This run uses the IHP SG13G2 PDK with a modified .lib file. The gates' delay, capacitance and power values were changed, so the results differ from those of the original IHP SG13G2. The other PDK files (.lef, .gds, wire RC) are unchanged.

**src/rtl/sc_shiftcmd_ctrl.sv**
```systemverilog
// -----------------------------------------------------------------------------
// sc_shiftcmd_ctrl
//   Command stage in front of the saturating position shift register.
//   Turns two raw active-low push buttons into single-cycle shift commands,
//   adds auto-repeat while a button is held, and issues the one-cycle load
//   strobe carrying the initial position after reset or restart.
//
// Ports
//   SC_RegSHIFTER_P2_CLOCK_50      in   1          system clock, rising edge
//   SC_RegSHIFTER_P2_RESET_InHigh  in   1          asynchronous reset, active-high
//   SC_ShiftCMD_left_InLow         in   1          raw left button, active-low, async
//   SC_ShiftCMD_right_InLow        in   1          raw right button, active-low, async
//   SC_ShiftCMD_restart_InLow      in   1          synchronous restart, active-low, level
//   SC_ShiftCMD_load_OutLow        out  1          load strobe to shifter, active-low
//   SC_ShiftCMD_shiftselection_Out out  2          01 left, 10 right, 00 hold
//   SC_ShiftCMD_data_OutBUS        out  DATAWIDTH  value loaded by the strobe
// -----------------------------------------------------------------------------
module sc_shiftcmd_ctrl #(
  parameter int unsigned          DATAWIDTH       = 8,
  parameter logic [DATAWIDTH-1:0] INIT_VALUE      = {{(DATAWIDTH-1){1'b0}}, 1'b1},
  parameter int unsigned          DEBOUNCE_CYCLES = 250000,
  parameter int unsigned          REPEAT_DELAY    = 25000000,
  parameter int unsigned          REPEAT_PERIOD   = 10000000
) (
  input  logic                 SC_RegSHIFTER_P2_CLOCK_50,
  input  logic                 SC_RegSHIFTER_P2_RESET_InHigh,
  input  logic                 SC_ShiftCMD_left_InLow,
  input  logic                 SC_ShiftCMD_right_InLow,
  input  logic                 SC_ShiftCMD_restart_InLow,
  output logic                 SC_ShiftCMD_load_OutLow,
  output logic [1:0]           SC_ShiftCMD_shiftselection_Out,
  output logic [DATAWIDTH-1:0] SC_ShiftCMD_data_OutBUS
);

  localparam int unsigned DebW   = $clog2(DEBOUNCE_CYCLES);
  localparam int unsigned ArmW   = $clog2(DEBOUNCE_CYCLES + 1);
  localparam int unsigned RepMax = (REPEAT_DELAY > REPEAT_PERIOD) ? REPEAT_DELAY : REPEAT_PERIOD;
  localparam int unsigned RepW   = $clog2(RepMax);

  localparam logic [DebW-1:0] DebLast    = DebW'(DEBOUNCE_CYCLES - 1);
  localparam logic [ArmW-1:0] ArmFull    = ArmW'(DEBOUNCE_CYCLES);
  localparam logic [RepW-1:0] DelayLast  = RepW'(REPEAT_DELAY - 1);
  localparam logic [RepW-1:0] PeriodLast = RepW'(REPEAT_PERIOD - 1);

  localparam logic [1:0] SelHold  = 2'b00;
  localparam logic [1:0] SelLeft  = 2'b01;
  localparam logic [1:0] SelRight = 2'b10;

  typedef enum logic [1:0] {StInit, StIdle, StHold, StRepeat} stateT;

  // Button index 0 = left, 1 = right. All levels kept in raw polarity (1 = released).
  logic [1:0]           sync1Q, sync2Q;
  logic [1:0]           debQ, debD;
  logic [1:0][DebW-1:0] debCntQ, debCntD;
  logic [ArmW-1:0]      armCntQ, armCntD;
  logic                 armed;

  stateT           stateQ, stateD;
  logic            dirQ, dirD;      // 0 = left, 1 = right
  logic [RepW-1:0] repCntQ, repCntD;
  logic            loadQ, loadD;
  logic [1:0]      selQ, selD;

  logic leftP, rightP, dirP, oppP;
  logic [1:0] dirSel;

  // ---------------------------------------------------------------------------
  // Input path: synchronizers, debouncers, re-arm qualifier
  // ---------------------------------------------------------------------------
  always_ff @(posedge SC_RegSHIFTER_P2_CLOCK_50 or posedge SC_RegSHIFTER_P2_RESET_InHigh) begin
    if (SC_RegSHIFTER_P2_RESET_InHigh) begin
      sync1Q  <= 2'b11;
      sync2Q  <= 2'b11;
      debQ    <= 2'b11;
      debCntQ <= '0;
      armCntQ <= '0;
    end else begin
      sync1Q  <= {SC_ShiftCMD_right_InLow, SC_ShiftCMD_left_InLow};
      sync2Q  <= sync1Q;
      debQ    <= debD;
      debCntQ <= debCntD;
      armCntQ <= armCntD;
    end
  end

  always_comb begin
    debD    = debQ;
    debCntD = '0;
    for (int i = 0; i < 2; i++) begin
      if (sync2Q[i] != debQ[i]) begin
        // The level flips on the sample that would bring the count to DEBOUNCE_CYCLES.
        if (debCntQ[i] == DebLast) begin
          debD[i]    = sync2Q[i];
          debCntD[i] = '0;
        end else begin
          debCntD[i] = debCntQ[i] + 1'b1;
        end
      end
    end
  end

  // A new pulse is only allowed once both buttons have been seen released for a full
  // debounce window. Counting both synchronizer stages keeps the reset-forced "released"
  // sync values from arming the block while a button is physically still held; the
  // count holds (not clears) on raw noise so a debounced press still sees it armed.
  always_comb begin
    armCntD = armCntQ;
    if (debQ != 2'b11) begin
      armCntD = '0;
    end else if (sync1Q == 2'b11 && sync2Q == 2'b11 && armCntQ != ArmFull) begin
      armCntD = armCntQ + 1'b1;
    end
  end

  assign armed = (armCntQ == ArmFull);

  // ---------------------------------------------------------------------------
  // Command FSM
  // ---------------------------------------------------------------------------
  assign leftP  = ~debQ[0];
  assign rightP = ~debQ[1];
  assign dirP   = dirQ ? rightP : leftP;
  assign oppP   = dirQ ? leftP : rightP;
  assign dirSel = dirQ ? SelRight : SelLeft;

  always_ff @(posedge SC_RegSHIFTER_P2_CLOCK_50 or posedge SC_RegSHIFTER_P2_RESET_InHigh) begin
    if (SC_RegSHIFTER_P2_RESET_InHigh) begin
      stateQ  <= StInit;
      dirQ    <= 1'b0;
      repCntQ <= '0;
      loadQ   <= 1'b1;
      selQ    <= SelHold;
    end else begin
      stateQ  <= stateD;
      dirQ    <= dirD;
      repCntQ <= repCntD;
      loadQ   <= loadD;
      selQ    <= selD;
    end
  end

  always_comb begin
    stateD  = stateQ;
    dirD    = dirQ;
    repCntD = repCntQ;
    loadD   = 1'b1;
    selD    = SelHold;
    if (!SC_ShiftCMD_restart_InLow) begin
      // Restart performs the INIT load directly, once per cycle it is held low.
      loadD   = 1'b0;
      stateD  = StIdle;
      repCntD = '0;
    end else begin
      unique case (stateQ)
        StInit: begin
          loadD  = 1'b0;
          stateD = StIdle;
        end
        StIdle: begin
          if (armed && leftP && !rightP) begin
            selD    = SelLeft;
            dirD    = 1'b0;
            stateD  = StHold;
            repCntD = '0;
          end else if (armed && rightP && !leftP) begin
            selD    = SelRight;
            dirD    = 1'b1;
            stateD  = StHold;
            repCntD = '0;
          end
        end
        StHold: begin
          if (!dirP || oppP) begin
            stateD = StIdle;
          end else if (repCntQ == DelayLast) begin
            selD    = dirSel;
            stateD  = StRepeat;
            repCntD = '0;
          end else begin
            repCntD = repCntQ + 1'b1;
          end
        end
        StRepeat: begin
          if (!dirP || oppP) begin
            stateD = StIdle;
          end else if (repCntQ == PeriodLast) begin
            selD    = dirSel;
            repCntD = '0;
          end else begin
            repCntD = repCntQ + 1'b1;
          end
        end
        default: stateD = StInit;
      endcase
    end
  end

  assign SC_ShiftCMD_load_OutLow        = loadQ;
  assign SC_ShiftCMD_shiftselection_Out = selQ;
  // The load value never changes, so no register is needed to hold it.
  assign SC_ShiftCMD_data_OutBUS        = INIT_VALUE;

endmodule

```
**config.mk**
```make
export PLATFORM = ihp-sg13g2
export DESIGN_NAME = sc_shiftcmd_ctrl
export DESIGN_NICKNAME = d
export VERILOG_FILES = /design/src/rtl/sc_shiftcmd_ctrl.sv
export SDC_FILE = /design/constraint.sdc
export NUM_CORES = 1
export LEC_CHECK = 0
export ABC_CLOCK_PERIOD_IN_PS = 2800
export BUFFER_PORTS_ARGS = -buffer_cell sg13g2_buf_2
export CAP_MARGIN = 20
export CORE_MARGIN = 24
export CORE_UTILIZATION = 50
export CTS_BUF_LIST = sg13g2_buf_4 sg13g2_buf_8
export CTS_CLUSTER_DIAMETER = 60
export DETAILED_ROUTE_END_ITERATION = 8
export LIB_FILES = /design/modified/sg13g2_stdcell_typ_1p20V_25C.lib
export MAX_ROUTING_LAYER = Metal4
export PLACE_DENSITY = 0.73
export SETUP_SLACK_MARGIN = 0.5
export SLEW_MARGIN = 40
export SYNTH_ARGS = -nofsm -noshare
export SYNTH_HDL_FRONTEND = slang
export SYNTH_SLANG_ARGS = --single-unit
```
**constraint.sdc**
```tcl
create_clock -name SC_RegSHIFTER_P2_CLOCK_50 -period 2.8 [get_ports SC_RegSHIFTER_P2_CLOCK_50]
set_input_delay 0.28 -clock SC_RegSHIFTER_P2_CLOCK_50 [delete_from_list [all_inputs] [get_ports SC_RegSHIFTER_P2_CLOCK_50]]
set_output_delay 0.28 -clock SC_RegSHIFTER_P2_CLOCK_50 [all_outputs]
set_load 0.02 [all_outputs]
```
**ihp-sg13g2_excerpts/config.mk**
```make
# Some lines of ihp-sg13g2/config.mk
# A value set with ?= is a default, which the design's own settings replace.
export DONT_USE_CELLS += \
sg13g2_lgcp_1 \
sg13g2_sighold \
sg13g2_slgcp_1 \
sg13g2_dfrbp_2
export CORE_MARGIN ?= 17.5
export PLACE_DENSITY ?= 0.65
export MIN_ROUTING_LAYER    ?= Metal2
export MAX_ROUTING_LAYER    ?= Metal5
```
**ihp-sg13g2_excerpts/tech.lef**
```lef
# Some lines of ihp-sg13g2/lef/sg13g2_tech.lef
LAYER Metal2
  TYPE ROUTING ;
  DIRECTION VERTICAL ;
  PITCH 0.48 ;
  WIDTH 0.20 ;
END Metal2
LAYER Metal3
  TYPE ROUTING ;
  DIRECTION HORIZONTAL ;
  PITCH 0.42 ;
  WIDTH 0.20 ;
END Metal3
LAYER Metal4
  TYPE ROUTING ;
  DIRECTION VERTICAL ;
  PITCH 0.48 ;
  WIDTH 0.20 ;
END Metal4
LAYER Metal5
  TYPE ROUTING ;
  DIRECTION HORIZONTAL ;
  PITCH 0.42 ;
  WIDTH 0.20 ;
END Metal5
# Some lines of ihp-sg13g2/lef/sg13g2_stdcell.lef
SITE CoreSite
  CLASS CORE ;
  SIZE 0.48 BY 3.78 ;
END CoreSite
```
**ihp-sg13g2_excerpts/setRC.tcl**
```tcl
# Some lines of ihp-sg13g2/setRC.tcl
# Resistance in kohm and capacitance in pF, per um of wire. Final timing uses extracted values instead.
set_layer_rc -layer Metal2 -resistance 2.53519E-03 -capacitance 1.69121E-04
set_layer_rc -layer Metal3 -resistance 1.54329E-03 -capacitance 1.82832E-04
set_layer_rc -layer Metal4 -resistance 6.31424E-04 -capacitance 1.66454E-04
set_layer_rc -layer Metal5 -resistance 6.84051E-04 -capacitance 8.57431E-05
set_wire_rc -signal -resistance 2.07259E-03 -capacitance 1.73072E-04
set_wire_rc -clock -resistance 2.48603E-03 -capacitance 1.44812E-04
```
**ihp-sg13g2_excerpts/modified/cells.lib**
```liberty
/* modified .lib: these are not the original PDK's values */
/* Excerpt of the modified library that the flow read. Cells: for some kinds of gate, the type with
   the most instances after synthesis of run 1. It also covers part of the worst setup path after
   layout of run 1. Some of that path's arcs have their delay table, with only the index points near
   the path's slews and loads. Of an arc's conditions, only those that set its delay on the path are
   kept. The other tables are samples, cut to their first index points. Other cells, attributes and
   tables are omitted. */
/* /design/modified/sg13g2_stdcell_typ_1p20V_25C.lib (modified) */
library (sg13g2_stdcell_typ_1p20V_25C) {
  delay_model : table_lookup;
  capacitive_load_unit (1,pf);
  leakage_power_unit : "1pW";
  time_unit : "1ns";
  voltage_unit : "1V";
  nom_voltage : 1.2;
  power_lut_template (POWER_7x7ds1) {
    variable_1 : input_transition_time;
    variable_2 : total_output_net_capacitance;
  }
  lu_table_template (TIMING_DELAY_7x7ds1) {
    variable_1 : input_net_transition;
    variable_2 : total_output_net_capacitance;
  }
  power_lut_template (passive_POWER_7x1ds1) {
    variable_1 : input_transition_time;
  }
  cell (sg13g2_a21o_1) {
    area : 12.7008;
    pin (X) {
      direction : "output";
      function : "((A1*A2)+B1)";
      timing () {
        related_pin : "A2";
        timing_sense : positive_unate;
        timing_type : combinational;
        when : "!B1";
        cell_fall (TIMING_DELAY_7x7ds1) {
          index_1 ("0.0186, 0.0966");
          index_2 ("0.001, 0.0234");
          values ( \
            "0.100553, 0.165033", \
            "0.131804, 0.196942" \
          );
        }
      }
    }
    pin (A1) {
      direction : "input";
      capacitance : 0.00244582;
    }
    pin (A2) {
      direction : "input";
      capacitance : 0.00252661;
    }
    pin (B1) {
      direction : "input";
      capacitance : 0.00236847;
    }
  }
  cell (sg13g2_a21oi_1) {
    area : 9.072;
    cell_leakage_power : 90.4368;
    pin (Y) {
      direction : "output";
      function : "!((A1*A2)+B1)";
    }
    pin (A1) {
      direction : "input";
      capacitance : 0.00271253;
    }
    pin (A2) {
      direction : "input";
      capacitance : 0.00274454;
    }
    pin (B1) {
      direction : "input";
      capacitance : 0.00259046;
    }
  }
  cell (sg13g2_and4_1) {
    area : 14.5152;
    cell_leakage_power : 106.336;
    pin (X) {
      direction : "output";
      function : "(A*B*C*D)";
      timing () {
        related_pin : "A";
        timing_sense : positive_unate;
        timing_type : combinational;
        cell_rise (TIMING_DELAY_7x7ds1) {
          index_1 ("0.0186, 0.0966, 0.174");
          index_2 ("0.001, 0.0234, 0.039");
          values ( \
            "0.0614428, 0.106191, 0.130798", \
            "0.0776844, 0.122803, 0.147366", \
            "0.0909495, 0.136563, 0.16129" \
          );
        }
      }
    }
    pin (A) {
      direction : "input";
      capacitance : 0.00267784;
    }
    pin (B) {
      direction : "input";
      capacitance : 0.00282024;
    }
    pin (C) {
      direction : "input";
      capacitance : 0.00281504;
    }
    pin (D) {
      direction : "input";
      capacitance : 0.00282404;
    }
  }
  cell (sg13g2_buf_1) {
    area : 7.2576;
    cell_leakage_power : 82.7377;
    pin (X) {
      direction : "output";
      function : "A";
      timing () {
        related_pin : "A";
        timing_sense : positive_unate;
        timing_type : combinational;
        cell_rise (TIMING_DELAY_7x7ds1) {
          index_1 ("0.174, 0.3294, 0.6408");
          index_2 ("0.001, 0.0234, 0.039");
          values ( \
            "0.0830304, 0.136623, 0.171474", \
            "0.106326, 0.162163, 0.196949", \
            "0.137645, 0.199206, 0.233694" \
          );
        }
      }
    }
    pin (A) {
      direction : "input";
      capacitance : 0.0024671;
    }
  }
  cell (sg13g2_dfrbpq_1) {
    area : 48.9888;
    cell_leakage_power : 382.887;
    pin (Q) {
      direction : "output";
      function : "IQ";
      timing () {
        related_pin : "CLK";
        timing_sense : non_unate;
        timing_type : rising_edge;
        cell_rise (TIMING_DELAY_7x7ds1) {
          index_1 ("0.0186, 0.0966");
          index_2 ("0.001, 0.0234");
          values ( \
            "0.0875347, 0.124071", \
            "0.108574, 0.145433" \
          );
        }
      }
    }
    pin (CLK) {
      direction : "input";
      capacitance : 0.00265889;
      internal_power () {
        rise_power (passive_POWER_7x1ds1) {
          index_1 ("0.0186, 0.0966, 0.174");
          values ( \
            "0.0151341, 0.0146049, 0.0146411" \
          );
        }
      }
    }
    pin (D) {
      direction : "input";
      capacitance : 0.00136284;
    }
    pin (RESET_B) {
      direction : "input";
      capacitance : 0.00488319;
    }
    ff (IQ,IQN) {
      clear : "RESET_B'";
      clocked_on : "CLK";
      next_state : "D";
    }
  }
  cell (sg13g2_inv_1) {
    area : 5.4432;
    cell_leakage_power : 40.9521;
    pin (Y) {
      direction : "output";
      function : "!(A)";
      timing () {
        related_pin : "A";
        timing_sense : negative_unate;
        timing_type : combinational;
        cell_rise (TIMING_DELAY_7x7ds1) {
          index_1 ("0.0186, 0.0966");
          index_2 ("0.001, 0.0234, 0.039");
          values ( \
            "0.0117219, 0.0483912, 0.0730381", \
            "0.022705, 0.072606, 0.0982349" \
          );
        }
      }
    }
    pin (A) {
      direction : "input";
      capacitance : 0.00318287;
    }
  }
  cell (sg13g2_mux2_1) {
    area : 18.144;
    cell_leakage_power : 219.242;
    pin (X) {
      direction : "output";
      function : "(!S*A0)+(S*A1)";
      timing () {
        related_pin : "A0";
        timing_sense : positive_unate;
        timing_type : combinational;
        cell_rise (TIMING_DELAY_7x7ds1) {
          index_1 ("0.0186, 0.0966");
          index_2 ("0.001, 0.0234, 0.039");
          values ( \
            "0.0443246, 0.0839456, 0.10885", \
            "0.0642493, 0.104057, 0.129016" \
          );
        }
      }
    }
    pin (A0) {
      direction : "input";
      capacitance : 0.00230786;
    }
    pin (A1) {
      direction : "input";
      capacitance : 0.00239423;
    }
    pin (S) {
      direction : "input";
      capacitance : 0.00419176;
    }
  }
  cell (sg13g2_nand2_1) {
    area : 7.2576;
    cell_leakage_power : 47.9349;
    pin (Y) {
      direction : "output";
      function : "!(A*B)";
    }
    pin (A) {
      direction : "input";
      capacitance : 0.00253962;
    }
    pin (B) {
      direction : "input";
      capacitance : 0.00262075;
    }
  }
  cell (sg13g2_nand3_1) {
    area : 9.072;
    pin (Y) {
      direction : "output";
      function : "!(A*B*C)";
      timing () {
        related_pin : "B";
        timing_sense : negative_unate;
        timing_type : combinational;
        cell_fall (TIMING_DELAY_7x7ds1) {
          index_1 ("0.0186, 0.0966");
          index_2 ("0.001, 0.0234");
          values ( \
            "0.0314557, 0.111299", \
            "0.0467875, 0.131608" \
          );
        }
      }
    }
    pin (A) {
      direction : "input";
      capacitance : 0.0025342;
    }
    pin (B) {
      direction : "input";
      capacitance : 0.00264835;
    }
    pin (C) {
      direction : "input";
      capacitance : 0.00262167;
    }
  }
  cell (sg13g2_nor2_1) {
    area : 7.2576;
    cell_leakage_power : 58.8757;
    pin (Y) {
      direction : "output";
      function : "!(A+B)";
      internal_power () {
        related_pin : "B";
        rise_power (POWER_7x7ds1) {
          index_1 ("0.0186, 0.0966");
          index_2 ("0.001, 0.0234");
          values ( \
            "0.00425112, 0.00504625", \
            "0.00409236, 0.0045642" \
          );
        }
      }
    }
    pin (A) {
      direction : "input";
      capacitance : 0.00301027;
    }
    pin (B) {
      direction : "input";
      capacitance : 0.00288987;
    }
  }
  cell (sg13g2_nor4_1) {
    area : 10.8864;
    pin (Y) {
      direction : "output";
      function : "!(A+B+C+D)";
      timing () {
        related_pin : "C";
        timing_sense : negative_unate;
        timing_type : combinational;
        cell_rise (TIMING_DELAY_7x7ds1) {
          index_1 ("0.0186, 0.0966");
          index_2 ("0.0234, 0.039");
          values ( \
            "0.204147, 0.306802", \
            "0.218617, 0.321627" \
          );
        }
      }
    }
    pin (A) {
      direction : "input";
      capacitance : 0.00295688;
    }
    pin (B) {
      direction : "input";
      capacitance : 0.00297297;
    }
    pin (C) {
      direction : "input";
      capacitance : 0.00294261;
    }
    pin (D) {
      direction : "input";
      capacitance : 0.00280426;
    }
  }
  cell (sg13g2_o21ai_1) {
    area : 9.072;
    cell_leakage_power : 73.4512;
    pin (Y) {
      direction : "output";
      function : "!((A1+A2)*B1)";
      timing () {
        related_pin : "A1";
        timing_sense : negative_unate;
        timing_type : combinational;
        cell_rise (TIMING_DELAY_7x7ds1) {
          index_1 ("0.0186, 0.0966, 0.174");
          index_2 ("0.001, 0.0234, 0.039");
          values ( \
            "0.0614942, 0.205737, 0.304505", \
            "0.0877204, 0.235549, 0.334578", \
            "0.104773, 0.261064, 0.360455" \
          );
        }
      }
      internal_power () {
        related_pin : "B1";
        rise_power (POWER_7x7ds1) {
          index_1 ("0.0186, 0.0966");
          index_2 ("0.001, 0.0234, 0.039");
          values ( \
            "0.00258921, 0.00337439, 0.00336273", \
            "0.00235473, 0.00301353, 0.00307311" \
          );
        }
      }
    }
    pin (A1) {
      direction : "input";
      capacitance : 0.0030344;
    }
    pin (A2) {
      direction : "input";
      capacitance : 0.00300654;
    }
    pin (B1) {
      direction : "input";
      capacitance : 0.00288867;
    }
  }
  cell (sg13g2_or3_1) {
    area : 12.7008;
    cell_leakage_power : 53.6461;
    pin (X) {
      direction : "output";
      function : "(A+B+C)";
    }
    pin (A) {
      direction : "input";
      capacitance : 0.00311308;
    }
    pin (B) {
      direction : "input";
      capacitance : 0.00303316;
    }
    pin (C) {
      direction : "input";
      capacitance : 0.0028837;
    }
  }
  cell (sg13g2_or4_1) {
    area : 14.5152;
    pin (X) {
      direction : "output";
      function : "(A+B+C+D)";
      timing () {
        related_pin : "D";
        timing_sense : positive_unate;
        timing_type : combinational;
        cell_fall (TIMING_DELAY_7x7ds1) {
          index_1 ("0.0186, 0.0966, 0.174");
          index_2 ("0.001, 0.0234");
          values ( \
            "0.121017, 0.195598", \
            "0.143255, 0.218141", \
            "0.163871, 0.2391" \
          );
        }
      }
    }
    pin (A) {
      direction : "input";
      capacitance : 0.00310542;
    }
    pin (B) {
      direction : "input";
      capacitance : 0.00299658;
    }
    pin (C) {
      direction : "input";
      capacitance : 0.00295727;
    }
    pin (D) {
      direction : "input";
      capacitance : 0.00285875;
    }
  }
  cell (sg13g2_tiehi) {
    area : 7.2576;
    cell_leakage_power : 47.6142;
    pin (L_HI) {
      direction : "output";
      function : "1";
    }
  }
  cell (sg13g2_xnor2_1) {
    area : 14.5152;
    cell_leakage_power : 142.18;
    pin (Y) {
      direction : "output";
      function : "!(A^B)";
      timing () {
        related_pin : "A";
        timing_sense : non_unate;
        timing_type : combinational;
        cell_rise (TIMING_DELAY_7x7ds1) {
          index_1 ("0.0186, 0.0966");
          index_2 ("0.001, 0.0234");
          values ( \
            "0.0478686, 0.164045", \
            "0.0721053, 0.192353" \
          );
        }
      }
    }
    pin (A) {
      direction : "input";
      capacitance : 0.00657749;
    }
    pin (B) {
      direction : "input";
      capacitance : 0.00595332;
    }
  }
}
```
(results with the modified .lib)
==> Word level (Yosys, flattened, before mapping) <==
Index checks and enable logic that the tools add are counted.
{ "word_totals": {"register_bits": 91, "in_bits": 5, "out_inout_bits": 11, "wordCells": 90} }
{ "op_classes": {"n_addsub": 4, "n_eq_ne": 20, "n_mux": 36, "bitwise_logic": 2, "n_reduce_logical": 16} }
{ "ops": {"columns": ["op", "count"], "rows": [
  ["25-bit two-way mux", 7],
  ["18-bit two-way mux", 6],
  ["25-bit case mux with 3 select lines", 1],
  ["18-bit by 1-bit adder with 18-bit output, second input constant", 3],
  ["18-bit equality test, second input constant", 3],
  ["2-bit two-way mux", 14],
  ["25-bit by 1-bit adder with 25-bit output, second input constant", 1],
  ["25-bit by 24-bit equality test with 1-bit output, second input constant", 1],
  ["25-bit equality test, second input constant", 1],
  ["18-bit != test, second input constant", 1],
  ["3-bit != test, second input constant", 3],
  ["2-bit equality test, second input constant", 4],
  ["4-bit != test, second input constant", 2],
  ["2-bit case mux with 4 select lines", 1],
  ["1-bit logical AND", 6],
  ["1-bit two-way mux", 6],
  ["2-bit case mux with 3 select lines", 1],
  ["3-bit AND reduction", 2],
  ["4-bit by 1-bit != test with 1-bit output, second input constant", 1],
  ["2-bit AND reduction", 2],
  ["4-bit AND reduction", 1],
  ["2-bit nonzero test", 2],
  ["2-bit by 1-bit equality test with 1-bit output, second input constant", 1],
  ["2-bit logical NOT", 1],
  ["other kinds (5)", 7]
]} }

==> Depth between registers and ports, before layout <==
Gate-level depths: netlist of run 1.
{ "logic_depth": {"word_depth": 7, "mapped_depth": 10} }

==> Worst setup path after synthesis of run 1 <==
No wires, ideal clock.
{ "synth_timing": {"kind": "flip-flop to flip-flop", "from": "reg sync2Q[1]", "to": "reg armCntQ[17]", "setup_time_ns": 0.069, "t_arrival_ns": 0.855, "path_slack_ns": 1.876, "stages_incl_launch_ff": 8, "n_path_buf": 1, "cell_sequence": "dfrbpq_1 > or4_2 > nor4_2 > and4_1 > buf_8 > nand3_1 > or3_1 > a21oi_2"} }
{ "synth_between": {"elab_chain_cells": 4} }
{ "synth_rtl": {"columns": ["element", "line", "rtl"], "rows": [
  ["from (decl)", "52", "logic [1:0] sync1Q, sync2Q;"],
  ["from (signal assigned)", "79", "sync2Q <= sync1Q;"],
  ["2-bit equality test", "110", "end else if (sync1Q == 2'b11 && sync2Q == 2'b11 && armCntQ != ArmFull) begin"],
  ["1-bit logical AND (2 in a row)", "110", null],
  ["2-bit nonzero test (no line)", null, null],
  ["to (signal assigned)", "82", "armCntQ <= armCntD;"],
  ["to (decl)", "55", "logic [ArmW-1:0] armCntQ, armCntD;"]
]} }
Every way passes these cells.
A chain may end at the register's enable or synchronous reset.

==> Worst setup path after layout of run 1 <==
{ "layout_timing": {"from": "reg repCntQ[21]", "to": "reg repCntQ[12]"} }
{ "layout_between": {"elab_chain_cells": 5, "word_cells_on_any_way": 8, "classes_between": "2 x eq/ne; 6 x mux"} }
{ "layout_rtl": {"columns": ["element", "line", "rtl"], "rows": [
  ["from (decl)", "60", "logic [RepW-1:0] repCntQ, repCntD;"],
  ["from (signal assigned)", "136", "repCntQ <= repCntD;"],
  ["25-bit by 24-bit equality test with 1-bit output / 25-bit equality test (equally long branches)", "186, 175", null],
  ["25-bit two-way mux, on equally long branches", "186, 175", null],
  ["25-bit two-way mux, on equally long branches", "184, 173", null],
  ["25-bit case mux with 3 select lines (*)", "154", "unique case (stateQ)"],
  ["25-bit two-way mux (*)", "148", "if (!SC_ShiftCMD_restart_InLow) begin"]
]} }
Every way passes the cells marked *; elsewhere a longest branch is shown, timed or not. The select of a mux whose other input is x is not followed.

==> Cells and area after synthesis of run 1, for the excerpt's cell types <==
{ "synth_cells_by_type": {"columns": ["lib_cell", "count", "total_area_um2"], "rows": [
  ["dfrbpq_1", 91, 4458.0],
  ["nor2_1", 63, 457.2],
  ["o21ai_1", 49, 444.5],
  ["nand2_1", 35, 254.0],
  ["inv_1", 31, 168.7],
  ["xnor2_1", 27, 391.9],
  ["buf_1", 25, 181.4],
  ["nand3_1", 24, 217.7],
  ["and4_1", 18, 261.3],
  ["nor4_1", 18, 196.0],
  ["a21oi_1", 13, 117.9],
  ["or3_1", 8, 101.6],
  ["a21o_1", 7, 88.9],
  ["mux2_1", 1, 18.1],
  ["or4_1", 1, 14.5],
  ["tiehi", 1, 7.3],
  ["other types (17)", 119, 1313.5],
  ["total", 531, 8692.7]
]} }

==> Slew, load and delay along the final worst setup path of run 1 <==
With extracted wires. A load is pins plus wire; the timer also models wire resistance, so a delay can differ from the table's value at that load.
{ "layout_path_start": {"kind": "flip-flop to flip-flop", "launch_clock_arrival_ns": 0.2669} }
{ "layout_path_arcs": {"columns": ["lib_cell", "arc", "edges", "input_wire_delay_ns", "input_slew_ns", "fanout", "load_pF", "arc_delay_ns"], "rows": [
  ["dfrbpq_1", "CLK to Q", "rise to rise", 0.0000, 0.0266, 6, 0.0202, 0.1209],
  ["nand3_1", "B to Y", "rise to fall", 0.0002, 0.0500, 2, 0.0110, 0.0742],
  ["or4_1", "D to X", "fall to fall", 0.0001, 0.0663, 1, 0.0046, 0.1465],
  ["nor4_1", "C to Y", "fall to rise", 0.0000, 0.0395, 5, 0.0250, 0.2181],
  ["buf_1", "A to X", "rise to rise", 0.0003, 0.2561, 6, 0.0238, 0.1510],
  ["nor3_1", "C to Y", "rise to fall", 0.0002, 0.0838, 3, 0.0152, 0.0485],
  ["a21o_1", "A1 to X", "fall to fall", 0.0001, 0.0432, 1, 0.0042, 0.1107],
  ["a21o_1", "A2 to X", "fall to fall", 0.0000, 0.0312, 1, 0.0037, 0.1134]
]} }
{ "layout_path_end": {"t_arrival_ns": 1.2513, "required_ns": 3.0020, "path_slack_ns": 1.7508} }

(results with the modified .lib)
==> results.ini, run 1 <==
[sta]
relSlewSlack_pct = 89.79
skew_ns = 0.004905
drv_fanout = 1
drv_slew = 0
clock.fmax_mhz = 953.1
tns_ns = 0
setup_viol = 0
rsz0062_at_grt = no
period_share_pct = 37.47
worstMarginPinSlew_ns = 0.2561
finalHoldViolCount = 0
final.min_clock_period_ns = 1.049

[die]
fp.dieW_um = 179.9
taps = 0
die_area_sq_um = 32350
rows = 34
start_util_pct = 51.43
core-area_sq_um = 16900
dieHeight_um = 179.9
io_pins = 16

[setup_path]
endpoint_kind = register
cpMaxStageDelayCell = nor4_1
start_kind = register
r2r_slack_ns = 1.75
critical_path_class = register to register
r2r_cells = 7
cpMostUsedCell = a21o_1
cp-startpoint = repCntQ[21]$_DFFE_PP0P_
r2r_start = repCntQ[21]$_DFFE_PP0P_
crit_end = repCntQ[12]$_DFFE_PP0P_
crit_fanout = 6
path_cells = nand3_1 > or4_1 > nor4_1 > buf_1 > nor3_1 > a21o_1 > a21o_1
r2r_end = repCntQ[12]$_DFFE_PP0P_
crit_path_max_incr_delay_ns = 0.22
cp.arrival_ns = 1.25
required_ns = 3.00

[global_route]
antenna_found_initial = 0
grt_max_degree = 17
grt_pass1_wl_um = 21160
first_global_vias = 3664
grt_use_total_pct = 7.754
grt_overflow = 0

[routing]
drcViolationCount = 0
vias = 3611
final_antenna_net_count = 0
totalWireLength_um = 12610
viasPerCell = 6.530
drtIter0Drc = 195
post_drt_wl_per_cell_um = 22.80
firstDrtPassIters = 4

[power_and_ir_drop]
p_sw_uw = 393.3
p_leak_uw = 0.4241
clockPowerShare_pct = 24.3
internal-power_uw = 3008
power.density_nw_per_um2 = 375.0
power_frac_seq_pct = 73.0
swShare_pct = 11.56
ir_drop_v = 0.004877
power_frac_comb_pct = 2.7

[finish]
fin_cells = 553
fillers = 912
layout_commonest_cell = dfrbpq_1
final_cell_mix = dfrbpq_1, nor2_1, o21ai_1, inv_1, nand2_1
drive_gt1_share_pct = 4.882
area_growth_syn_to_layout_pct = 4.342
antenna_cells = 0
num-nets-final = 555

[cts]
cts_root_buffer = buf_4
worstSkewPairLatency_ns = 0.27
hold_buffers = 0
clkSinkCount = 91
cts_htree_levels = 4
cts_tree = done
clk_pin_slew_ns = 0.03
post_cts_resized = 0
numCtsBuffers = 17
cts_setup_buffers = 0
cts.path.max_buffers = 2

[placed_design]
dpl.cell_count = 531
gp_congestion = 0.5793
io_buffers = 7
hpwl_um = 9415

[synth]
synth_seq_cells = 91
synth.avg_cell_area_sq_um = 16.37
synth_top_cell_area_share_pct = 51.28
seq_area_frac_synth_pct = 51.28
ys_warn_count = 1
ys_types = 33
synth_largest_area_cell = dfrbpq_1
synth_area_sq_um = 8693
synth_area_leaders = dfrbpq_1, nor2_1, o21ai_1, xnor2_1, xor2_1
syn_inst = 531

[min_path]
holdCritPathClass = primary input to register

[job]
cap_violations = 0

[outcome]
status = complete, but fails checks
violations = fanout limit

## power by group through the flow
stage               sequential [uW]  combinational, uW  clock (uW)
floorplan                      2500               75.0           0
global placement               2500               88.5           0
detailed placement             2500               92.3           0
CTS                            2480               92.3         848
global route                   2480                103         898
finish                         2480               91.8         826
## registers in the layout (all words and copies together), names as in the netlist
signal	cells
debCntQ	36
sync2Q	2
SC_ShiftCMD_shiftselection_Out	2
dirQ	1
repCntQ	25
SC_ShiftCMD_load_OutLow	1
debQ	2
sync1Q	2
armCntQ	18
stateQ	2
## cells by family (layout without fill, tap and decap cells)
group	count (synthesis)	count (layout)	share of synthesized area [%]
other cells	2	8	0.1670
simple gates	244	244	26.30
compound gates	73	73	8.035
buf+inv	72	88	5.990
flops	91	91	51.28
xor+xnor	48	48	8.015
mux	1	1	0.2087
## how the worst min path moves through the flow
stage | cells after the start | startpoint | to
6_report | 2 | SC_ShiftCMD_right_InLow | sync1Q[1]$_DFF_PP1_
5_1_grt | 2 | SC_ShiftCMD_right_InLow | sync1Q[1]$_DFF_PP1_
4_1_cts | 2 | SC_ShiftCMD_right_InLow | sync1Q[1]$_DFF_PP1_
3_5_place_dp | 0 | sync1Q[0]$_DFF_PP1_ | sync2Q[0]$_DFF_PP1_
3_3_place_gp | 0 | sync1Q[0]$_DFF_PP1_ | sync2Q[0]$_DFF_PP1_
2_1_floorplan | 0 | sync1Q[1]$_DFF_PP1_ | sync2Q[1]$_DFF_PP1_
## cell type report
type / instances / area, sq um / share of cell area [%]
sequential: 91 / 4458 / 49.15
multi-input combinational: 366 / 3700 / 40.79
clock buffer: 17 / 391.9 / 4.321
timing repair buffer: 35 / 266.7 / 2.941
inverter: 31 / 168.7 / 1.860
tie: 8 / 58.06 / 0.6401
clock inverter: 5 / 27.22 / 0.3001
## per-layer routing
metal / global-route usage, % / part of all wire [%] / wire (um)
Metal5: - / 0 / 0
Metal3: 8.651 / 44 / 5536
Metal2: 14.29 / 54 / 6830
Metal4: 0.05676 / 1.9 / 242
## stage by stage
| step | power, uW | worst slack, ns | utilization [%] | instance area (sq um) | hold slack, ns |
|---|---|---|---|---|---|
| final | 3402 | 1.751 | 53.66 | 9070 | 0.08142 |
| after global routing | 3485 | 1.674 | 53.66 | 9070 | 0.05163 |
| after CTS | 3423 | 1.772 | 53.66 | 9070 | 0.06560 |
| after detailed placement | 2595 | 1.656 | 51.18 | 8651 | 0.1187 |
| after global placement | 2591 | 1.686 | 51.18 | 8651 | 0.1180 |
| after floorplan | 2575 | 1.608 | - | 8736 | 0.1105 |
## synthesized netlist by cell type
| master | count |
|---|---|
| a21oi_1 | 13 |
| xnor2_1 | 27 |
| or3_1 | 8 |
| nor2_1 | 63 |
| or4_2 | 1 |
| o21ai_1 | 49 |
| mux2_1 | 1 |
| nor4_2 | 1 |
| buf_4 | 2 |
| nand3_1 | 24 |
| a22oi_1 | 3 |
| nand2b_1 | 9 |
| a21oi_2 | 1 |
| dfrbpq_1 | 91 |
| nor2b_1 | 5 |
| a21o_1 | 7 |
| nor4_1 | 18 |
| xor2_1 | 21 |
| tielo | 1 |
| buf_1 | 25 |
| nor3_1 | 20 |
| buf_8 | 1 |
| tiehi | 1 |
| inv_1 | 31 |
| or4_1 | 1 |
| nand4_1 | 16 |
| and2_1 | 10 |
| nand3b_1 | 2 |
| or2_1 | 5 |
| nand2_1 | 35 |
| and3_1 | 8 |
| and4_1 | 18 |
| buf_2 | 13 |
## critical path: cells and delay by family, from the launching register on
kind	cells	cell delay, ns
flops	1	0.12
compound gates	2	0.22
buf+inv	1	0.15
simple gates	4	0.49
Note: power is estimated with default switching activity, not from simulation.
==> inputs of run 2 (changes only) <==
- ABC_CLOCK_PERIOD_IN_PS: 2800 -> 1100
- clock period: 2.8 -> 1.1 ns (I/O delays scaled with it)
(results with the modified .lib)
==> run 2 against run 1 <==
- sequential share of layout area fell by 7.1 points
- the flow still finishes with violations (fanout limit)
- fmax rose by 19%
- flip-flop and latch count stayed put
- critical path type unchanged
- highest routed layer unchanged
- global-route usage grew 1.3 points
- design area rose by 18%
- cell count up 20%
- largest cell class unchanged
==> results.ini, run 2 (synthesis gave the netlist of run 1 again) <==
[outcome]
status = complete, but fails checks
violations = fanout limit

[placed_design]
hpwl_um = 9971  ; +5.9%
placed_area_sq_um = 8776  ; +1.4%
io_buffers = 7  ; unchanged
gp_congestion = 0.6064  ; +4.7%

[finish]
drive_gt1_share_pct = 22.47  ; +18 points
utilization_pct = 63.37  ; +9.7 points
largestRegisters = debCntQ (36), repCntQ (25), armCntQ (18)
num-nets-final = 656  ; +18%
area_growth_syn_to_layout_pct = 23.23
largest_register = debCntQ
final_area_sq_um = 10710  ; +18%
layout_commonest_cell = buf_1
antenna_cells = 0  ; unchanged
final_cell_mix = buf_1, dfrbpq_1, nor2_1, o21ai_1, inv_1
largest_register_ffs = 36  ; unchanged

[job]
cap_violations = 0  ; unchanged

[setup_path]
critical_path_class = register to register
cp.arrival_ns = 1.09  ; -0.16 ns
endpoint_kind = register
crit_fanout = 3  ; -3
required_ns = 1.31  ; -1.69 ns
start_kind = register

[power_and_ir_drop]
ir_drop_v = 0.009484  ; +94%
clockPowerShare_pct = 24.8  ; +0.5 points
power_frac_comb_pct = 3.7  ; +1.0 points
p_leak_uw = 0.3709  ; -13%
internal-power_uw = 7771  ; +160%
power_frac_seq_pct = 71.5  ; -1.5 points
swShare_pct = 12.31  ; +0.75 points
power.density_nw_per_um2 = 827.3  ; +120%
power_uw = 8863  ; +160%
p_sw_uw = 1091  ; +180%

[routing]
drcViolationCount = 0  ; unchanged
post_drt_wl_per_cell_um = 24.77  ; +8.6%
final_antenna_net_count = 0  ; unchanged
dr_wl_metal3_um = 6216  ; +12%
vias = 4323  ; +20%
dr_wl_metal4_um = 1029  ; +330%
viasPerCell = 6.520  ; -0.15%
firstDrtPassIters = 5  ; +1
wl_metal2_um = 9176  ; +34%
totalWireLength_um = 16420  ; +30%
drtIter0Drc = 289  ; +48%

[min_path]
holdCritPathClass = primary input to register

[die]
io_pins = 16  ; unchanged
core-area_sq_um = 16900  ; unchanged
taps = 0  ; unchanged
die_area_sq_um = 32350  ; unchanged
dieHeight_um = 179.9  ; unchanged
start_util_pct = 51.43  ; unchanged
rows = 34  ; unchanged
fp.dieW_um = 179.9  ; unchanged

[sta]
clock.fmax_mhz = 1132  ; +19%
finalHoldViolCount = 0  ; unchanged
drv_slew = 0  ; unchanged
setup_viol = 0  ; unchanged
rsz0062_at_grt = yes
tns_ns = 0  ; unchanged
skew_ns = 0.01308  ; +0.008179 ns
period_share_pct = 80.33  ; +43 points
drv_fanout = 1  ; unchanged
relSlewSlack_pct = 92.58  ; +2.8 points
worstMarginPinSlew_ns = 0.1860  ; -0.07007 ns
final.min_clock_period_ns = 0.8836  ; -0.1656 ns

[cts]
cts_htree_levels = 4  ; unchanged
worstSkewPairLatency_ns = 0.27  ; about the same
clkSinkCount = 91  ; unchanged
clk_pin_slew_ns = 0.03  ; about the same
cts_tree = done
numCtsBuffers = 17  ; unchanged
cts_root_buffer = buf_4
cts.path.max_buffers = 2  ; unchanged

[global_route]
grt_pass1_wl_um = 24830  ; +17%
antenna_found_initial = 0  ; unchanged
first_global_vias = 4076  ; +11%
grt_use_total_pct = 9.063  ; +1.3 points
grt_max_degree = 17  ; unchanged
grt_overflow = 0  ; unchanged

-- run 2: cell count changes in the layout (fill, tap and decap cells not counted), moves of 15 or more --
cell and delta:
buf_8 +22, dfrbpq_1 -25, buf_1 +53, dfrbpq_2 +25, buf_2 +15
-- run 2: layer usage --
metal	vias up	GRT usage (%)	share of wire (%)
Metal2	1993	17.55	56
Metal3	205	9.386	38
Metal4	0	0.1561	6.3
Metal5	-	-	0
Metal1	2125	-	-
-- run 2: worst paths after layout --
path | depth (start not counted) | start | slack (ns) | end
worst min register to register | 0 | sync1Q[0]$_DFF_PP1_ | 0.12 | sync2Q[0]$_DFF_PP1_
max in group asynchronous | 4 | SC_RegSHIFTER_P2_RESET_InHigh | 0.73 | armCntQ[12]$_DFFE_PP0P_
worst min-delay path | 3 | SC_ShiftCMD_restart_InLow | 0.03 | SC_ShiftCMD_load_OutLow$_DFF_PP1_
min in group asynchronous | 3 | SC_RegSHIFTER_P2_RESET_InHigh | 0.07 | debCntQ[31]$_DFF_PP0_
worst max register to register | 7 | repCntQ[22]$_DFFE_PP0P_ | 0.22 | SC_ShiftCMD_shiftselection_Out[1]$_DFF_PP0_
worst max-delay path | 7 | repCntQ[22]$_DFFE_PP0P_ | 0.22 | SC_ShiftCMD_shiftselection_Out[1]$_DFF_PP0_
-- run 2: power groups by stage --
stage | registers (uW) | clock network, uW | logic (uW)
detailed placement | 6380 | 0 | 242
global placement | 6370 | 0 | 234
CTS | 6320 | 2230 | 295
finish | 6340 | 2190 | 329
floorplan | 6360 | 0 | 214
global route | 6340 | 2360 | 359
-- run 2: repair_timing --
| action | in CTS | in global routing |
|---|---|---|
| hold endpoints to repair | 4 | 0 |
| resized for setup | 70 | 61 |
| pin swaps | 26 | 43 |
| setup buffers | 60 | 32 |
| hold buffers | 3 | 0 |
| setup endpoints to repair | 65 | 83 |
-- run 2: layout make-up --
cell class | count | area [sq um]
Clock inverter | 14 | 76.20
Tie cell | 8 | 58.06
Clock buffer | 17 | 391.9
Sequential cell | 91 | 4503
Multi-Input combinational cell | 366 | 3945
Fill cell | 783 | 6191
Timing Repair Buffer | 136 | 1564
Inverter | 31 | 174.2
-- run 2: critical path, stage by stage, from the launching register on --
cell	delay, ns
dfrbpq_2	0.10
nand3_1	0.06
or4_1	0.18
nor4_2	0.11
buf_2	0.10
o21ai_1	0.10
o21ai_1	0.10
and3_1	0.07
-- run 2: metrics by stage --
| step | cells | hold WS (ns) | setup WS (ns) |
|---|---|---|---|
| 2_1_floorplan | 537 | 0.1105 | 0.2097 |
| 3_3_place_gp | 537 | 0.1169 | 0.1694 |
| 3_5_place_dp | 537 | 0.1173 | 0.1137 |
| 4_1_cts | 631 | 0.01352 | 0.2522 |
| 5_1_grt | 663 | 0.02493 | 0.1900 |
| 6_report | 663 | 0.03454 | 0.2164 |
==> inputs of run 3 (changes only) <==
- ABC_AREA: default -> 1
- ABC_CLOCK_PERIOD_IN_PS: 1100 -> 800
- PLACE_DENSITY: 0.73 -> 0.76
- clock period: 1.1 -> 0.8 ns (I/O delays scaled with it)
(results with the modified .lib)
==> run 3 against run 2 <==
- the run ends with hold timing, fanout limit, setup timing unresolved
- cell count is 24% higher
- clock power is 39% higher
- design area is 11% higher
- first-iteration DRC count is 63% higher
- worst hold slack worse by 0.068 ns
- area after synthesis is 2.9% lower
- fmax is 1.7% higher
- via count is 15% higher
- global-route usage is 1.4 points higher
- core utilization is 9.9 points higher
==> results.ini, run 3 <==
[cts]
worstSkewPairLatency_ns = 0.27  ; about the same
clk_pin_slew_ns = 0.03  ; about the same
numCtsBuffers = 17  ; unchanged
cts_htree_levels = 4  ; unchanged
cts_tree = done
cts.path.max_buffers = 2  ; unchanged
cts_root_buffer = buf_4
clkSinkCount = 91  ; unchanged
hold_buffers = 3  ; unchanged

[synth]
synth_top_cell_area_share_pct = 52.82  ; +1.5 points
yosys-top-cells-count = nor2_1, inv_1, dfrbpq_1
synth_area_leaders = dfrbpq_1, nor2_1, nor3_1, inv_1, nand2_1
synth-simple-area-share_pct = 35.90  ; +9.6 points
syn_inst = 582  ; +9.6%
seq_area_frac_synth_pct = 52.82  ; +1.5 points
ys_warn_count = 1  ; unchanged
synth_largest_area_cell = dfrbpq_1
synth_xor_area_share_pct = 0.3439  ; -7.7 points
synthMuxAreaShare_pct = 0.2150  ; +0.0062 points
synth-compound-area-share_pct = 2.923  ; -5.1 points
ys_types = 30  ; -9.1%
yosys_most_used_dff = dfrbpq_1
synth_seq_cells = 91  ; unchanged
synth_area_sq_um = 8441  ; -2.9%
synth_most_common_cell = nor2_1
synth_comb_area_leader = simple AND/OR/NAND/NOR gates
synth.avg_cell_area_sq_um = 14.50  ; -11%

[setup_path]
cp-startpoint = armCntQ[16]$_DFFE_PP0P_
r2r_start = armCntQ[16]$_DFFE_PP0P_
r2r_end = armCntQ[16]$_DFFE_PP0P_
crit_fanout = 2  ; -1
r2r_slack_ns = -0.07  ; -0.29 ns
start_kind = register
endpoint_kind = register
r2r_cells = 14  ; +7
critical_path_class = register to register
cp.arrival_ns = 1.07  ; -0.02 ns
required_ns = 1.00  ; -0.31 ns

[power_and_ir_drop]
power_uw = 13920  ; +57%
ir_drop_v = 0.02347  ; +150%
power.density_nw_per_um2 = 1176  ; +42%
p_leak_uw = 0.2882  ; -22%

[finish]
multi_input_area_sq_um = 4193  ; +6.3%
largestRegisters = debCntQ (36), repCntQ (25), armCntQ (18)
layout_commonest_cell = buf_1
seq_area_sq_um = 4498  ; -0.12%
largest_register = debCntQ
antenna_cells = 0  ; unchanged
fillers = 627  ; -20%
drive_gt1_share_pct = 40.39  ; +18 points
largest_register_ffs = 36  ; unchanged
utilization_pct = 73.23  ; +9.9 points
num-nets-final = 815  ; +24%
area_growth_syn_to_layout_pct = 40.26
final_cell_mix = buf_1, inv_1, dfrbpq_1, nor3_2, nor2_2
fin_cells = 822  ; +24%

[die]
die_area_sq_um = 31660  ; -2.1%
core-area_sq_um = 16170  ; -4.4%
io_pins = 16  ; unchanged
taps = 0  ; unchanged
dieHeight_um = 177.9  ; -1.1%
rows = 33  ; -2.9%
start_util_pct = 52.21  ; +0.78 points
fp.dieW_um = 177.9  ; -1.1%

[min_path]
hold-path-endpoint = SC_ShiftCMD_shiftselection_Out[0]$_DFF_PP0_
hold_path_depth = 3  ; unchanged
min-delay-start = SC_ShiftCMD_restart_InLow
holdCritPathClass = primary input to register

[sta]
drv_fanout = 1  ; unchanged
clock.fmax_mhz = 1151  ; +1.7%
worstMarginPinSlew_ns = 0.1962  ; +0.01019 ns
rsz0062_at_grt = yes
relSlewSlack_pct = 92.17  ; -0.41 points
skew_ns = 0.003517  ; -0.009567 ns
tns_ns = -0.8509  ; -0.8509 ns
setup_slack_ns = -0.06874  ; -0.2851 ns
drv_slew = 0  ; unchanged
hold-worst-slack_ns = -0.03331  ; -0.06785 ns
period_share_pct = 108.6  ; +28 points
setup_viol = 30  ; +30
finalHoldViolCount = 2  ; +2
final.min_clock_period_ns = 0.8687  ; -0.01488 ns

[global_route]
grt_max_degree = 17  ; unchanged
grt_overflow = 0  ; unchanged
first_global_vias = 4711  ; +16%
grt_use_total_pct = 10.48  ; +1.4 points
grt_pass1_wl_um = 28270  ; +14%
antenna_found_initial = 0  ; unchanged

[routing]
firstDrtPassIters = 5  ; unchanged
totalWireLength_um = 18930  ; +15%
viasPerCell = 6.062  ; -7.0%
post_drt_wl_per_cell_um = 23.02  ; -7.0%
drcViolationCount = 0  ; unchanged
drtIter0Drc = 471  ; +63%
vias = 4983  ; +15%
final_antenna_net_count = 0  ; unchanged

[placed_design]
gp_congestion = 0.5927  ; -2.3%
dp_slack_ns = -0.001002  ; -0.1147 ns
hpwl_um = 9942  ; -0.29%
dpl.cell_count = 617  ; +15%
io_buffers = 7  ; unchanged

[outcome]
violations = hold timing, fanout limit, setup timing
status = complete, but fails checks

[job]
cap_violations = 0  ; unchanged

==> run 3: kinds of logic after synthesis <==
logic type      Yosys count
mux                       1
other cells               2
flops                    91
xor+xnor                  2
compound gates           26
buf+inv                 112
simple gates            348
==> run 3: per-stage QoR <==
stage / hold WS (ns) / area [sq um]
floorplan: 0.1060 / 8818
global placement: 0.1084 / 9045
detailed placement: 0.1098 / 9045
CTS: -0.05064 / 11020
global route: -0.04713 / 11840
finish: -0.03331 / 11840
==> run 3: worst max path at each step <==
stage / slack [ns] / cells past startpoint / to
global route: -0.12 / 13 / repCntQ[21]$_DFFE_PP0P_
finish: -0.07 / 14 / armCntQ[16]$_DFFE_PP0P_
detailed placement: -0.001 / 13 / repCntQ[14]$_DFFE_PP0P_
CTS: 0.02 / 13 / repCntQ[12]$_DFFE_PP0P_
floorplan: 0.11 / 10 / debCntQ[35]$_DFF_PP0_
global placement: 0.04 / 12 / repCntQ[21]$_DFFE_PP0P_
==> run 3: worst max-delay path, cell delays in order (launching register included) <==
cell and delay, ns:
dfrbpq_1 0.10, buf_1 0.05, buf_1 0.05, buf_1 0.05, buf_1 0.05, buf_1 0.05
buf_1 0.05, buf_1 0.05, buf_1 0.06, buf_1 0.06, buf_1 0.05, buf_1 0.05
buf_2 0.06, nor2b_1 0.04, nor3_1 0.05
==> run 3: final cells by class <==
| class | instances | share of cell area [%] |
|---|---|---|
| sequential | 91 | 37.99 |
| multi-input combinational | 377 | 35.42 |
| timing repair buffer | 216 | 16.70 |
| inverter | 99 | 5.441 |
| clock buffer | 17 | 3.310 |
| clock inverter | 14 | 0.6437 |
| tie | 8 | 0.4904 |
==> run 3: timing repair <==
item / 4_1_cts / 5_1_grt
endpoints found under the hold margin: 6 / 2
gates resized for setup: 118 / 103
endpoints found under the setup margin: 90 / 90
pin swaps: 67 / 71
setup buffers: 121 / 50
==> run 3: power breakdown <==
group	switching (uW)	internal, uW
Clock	1230	1820
Sequential	129	8810
Combinational	921	1010
Total	2280	11600
==> run 3: metal layers <==
metal   track usage, %  vias up  routed length [um]
Metal5               -        -                   0
Metal4          0.5887        0                1686
Metal3           10.68      293                7323
Metal2           20.10     2280                9916
Metal1               -     2410                   -
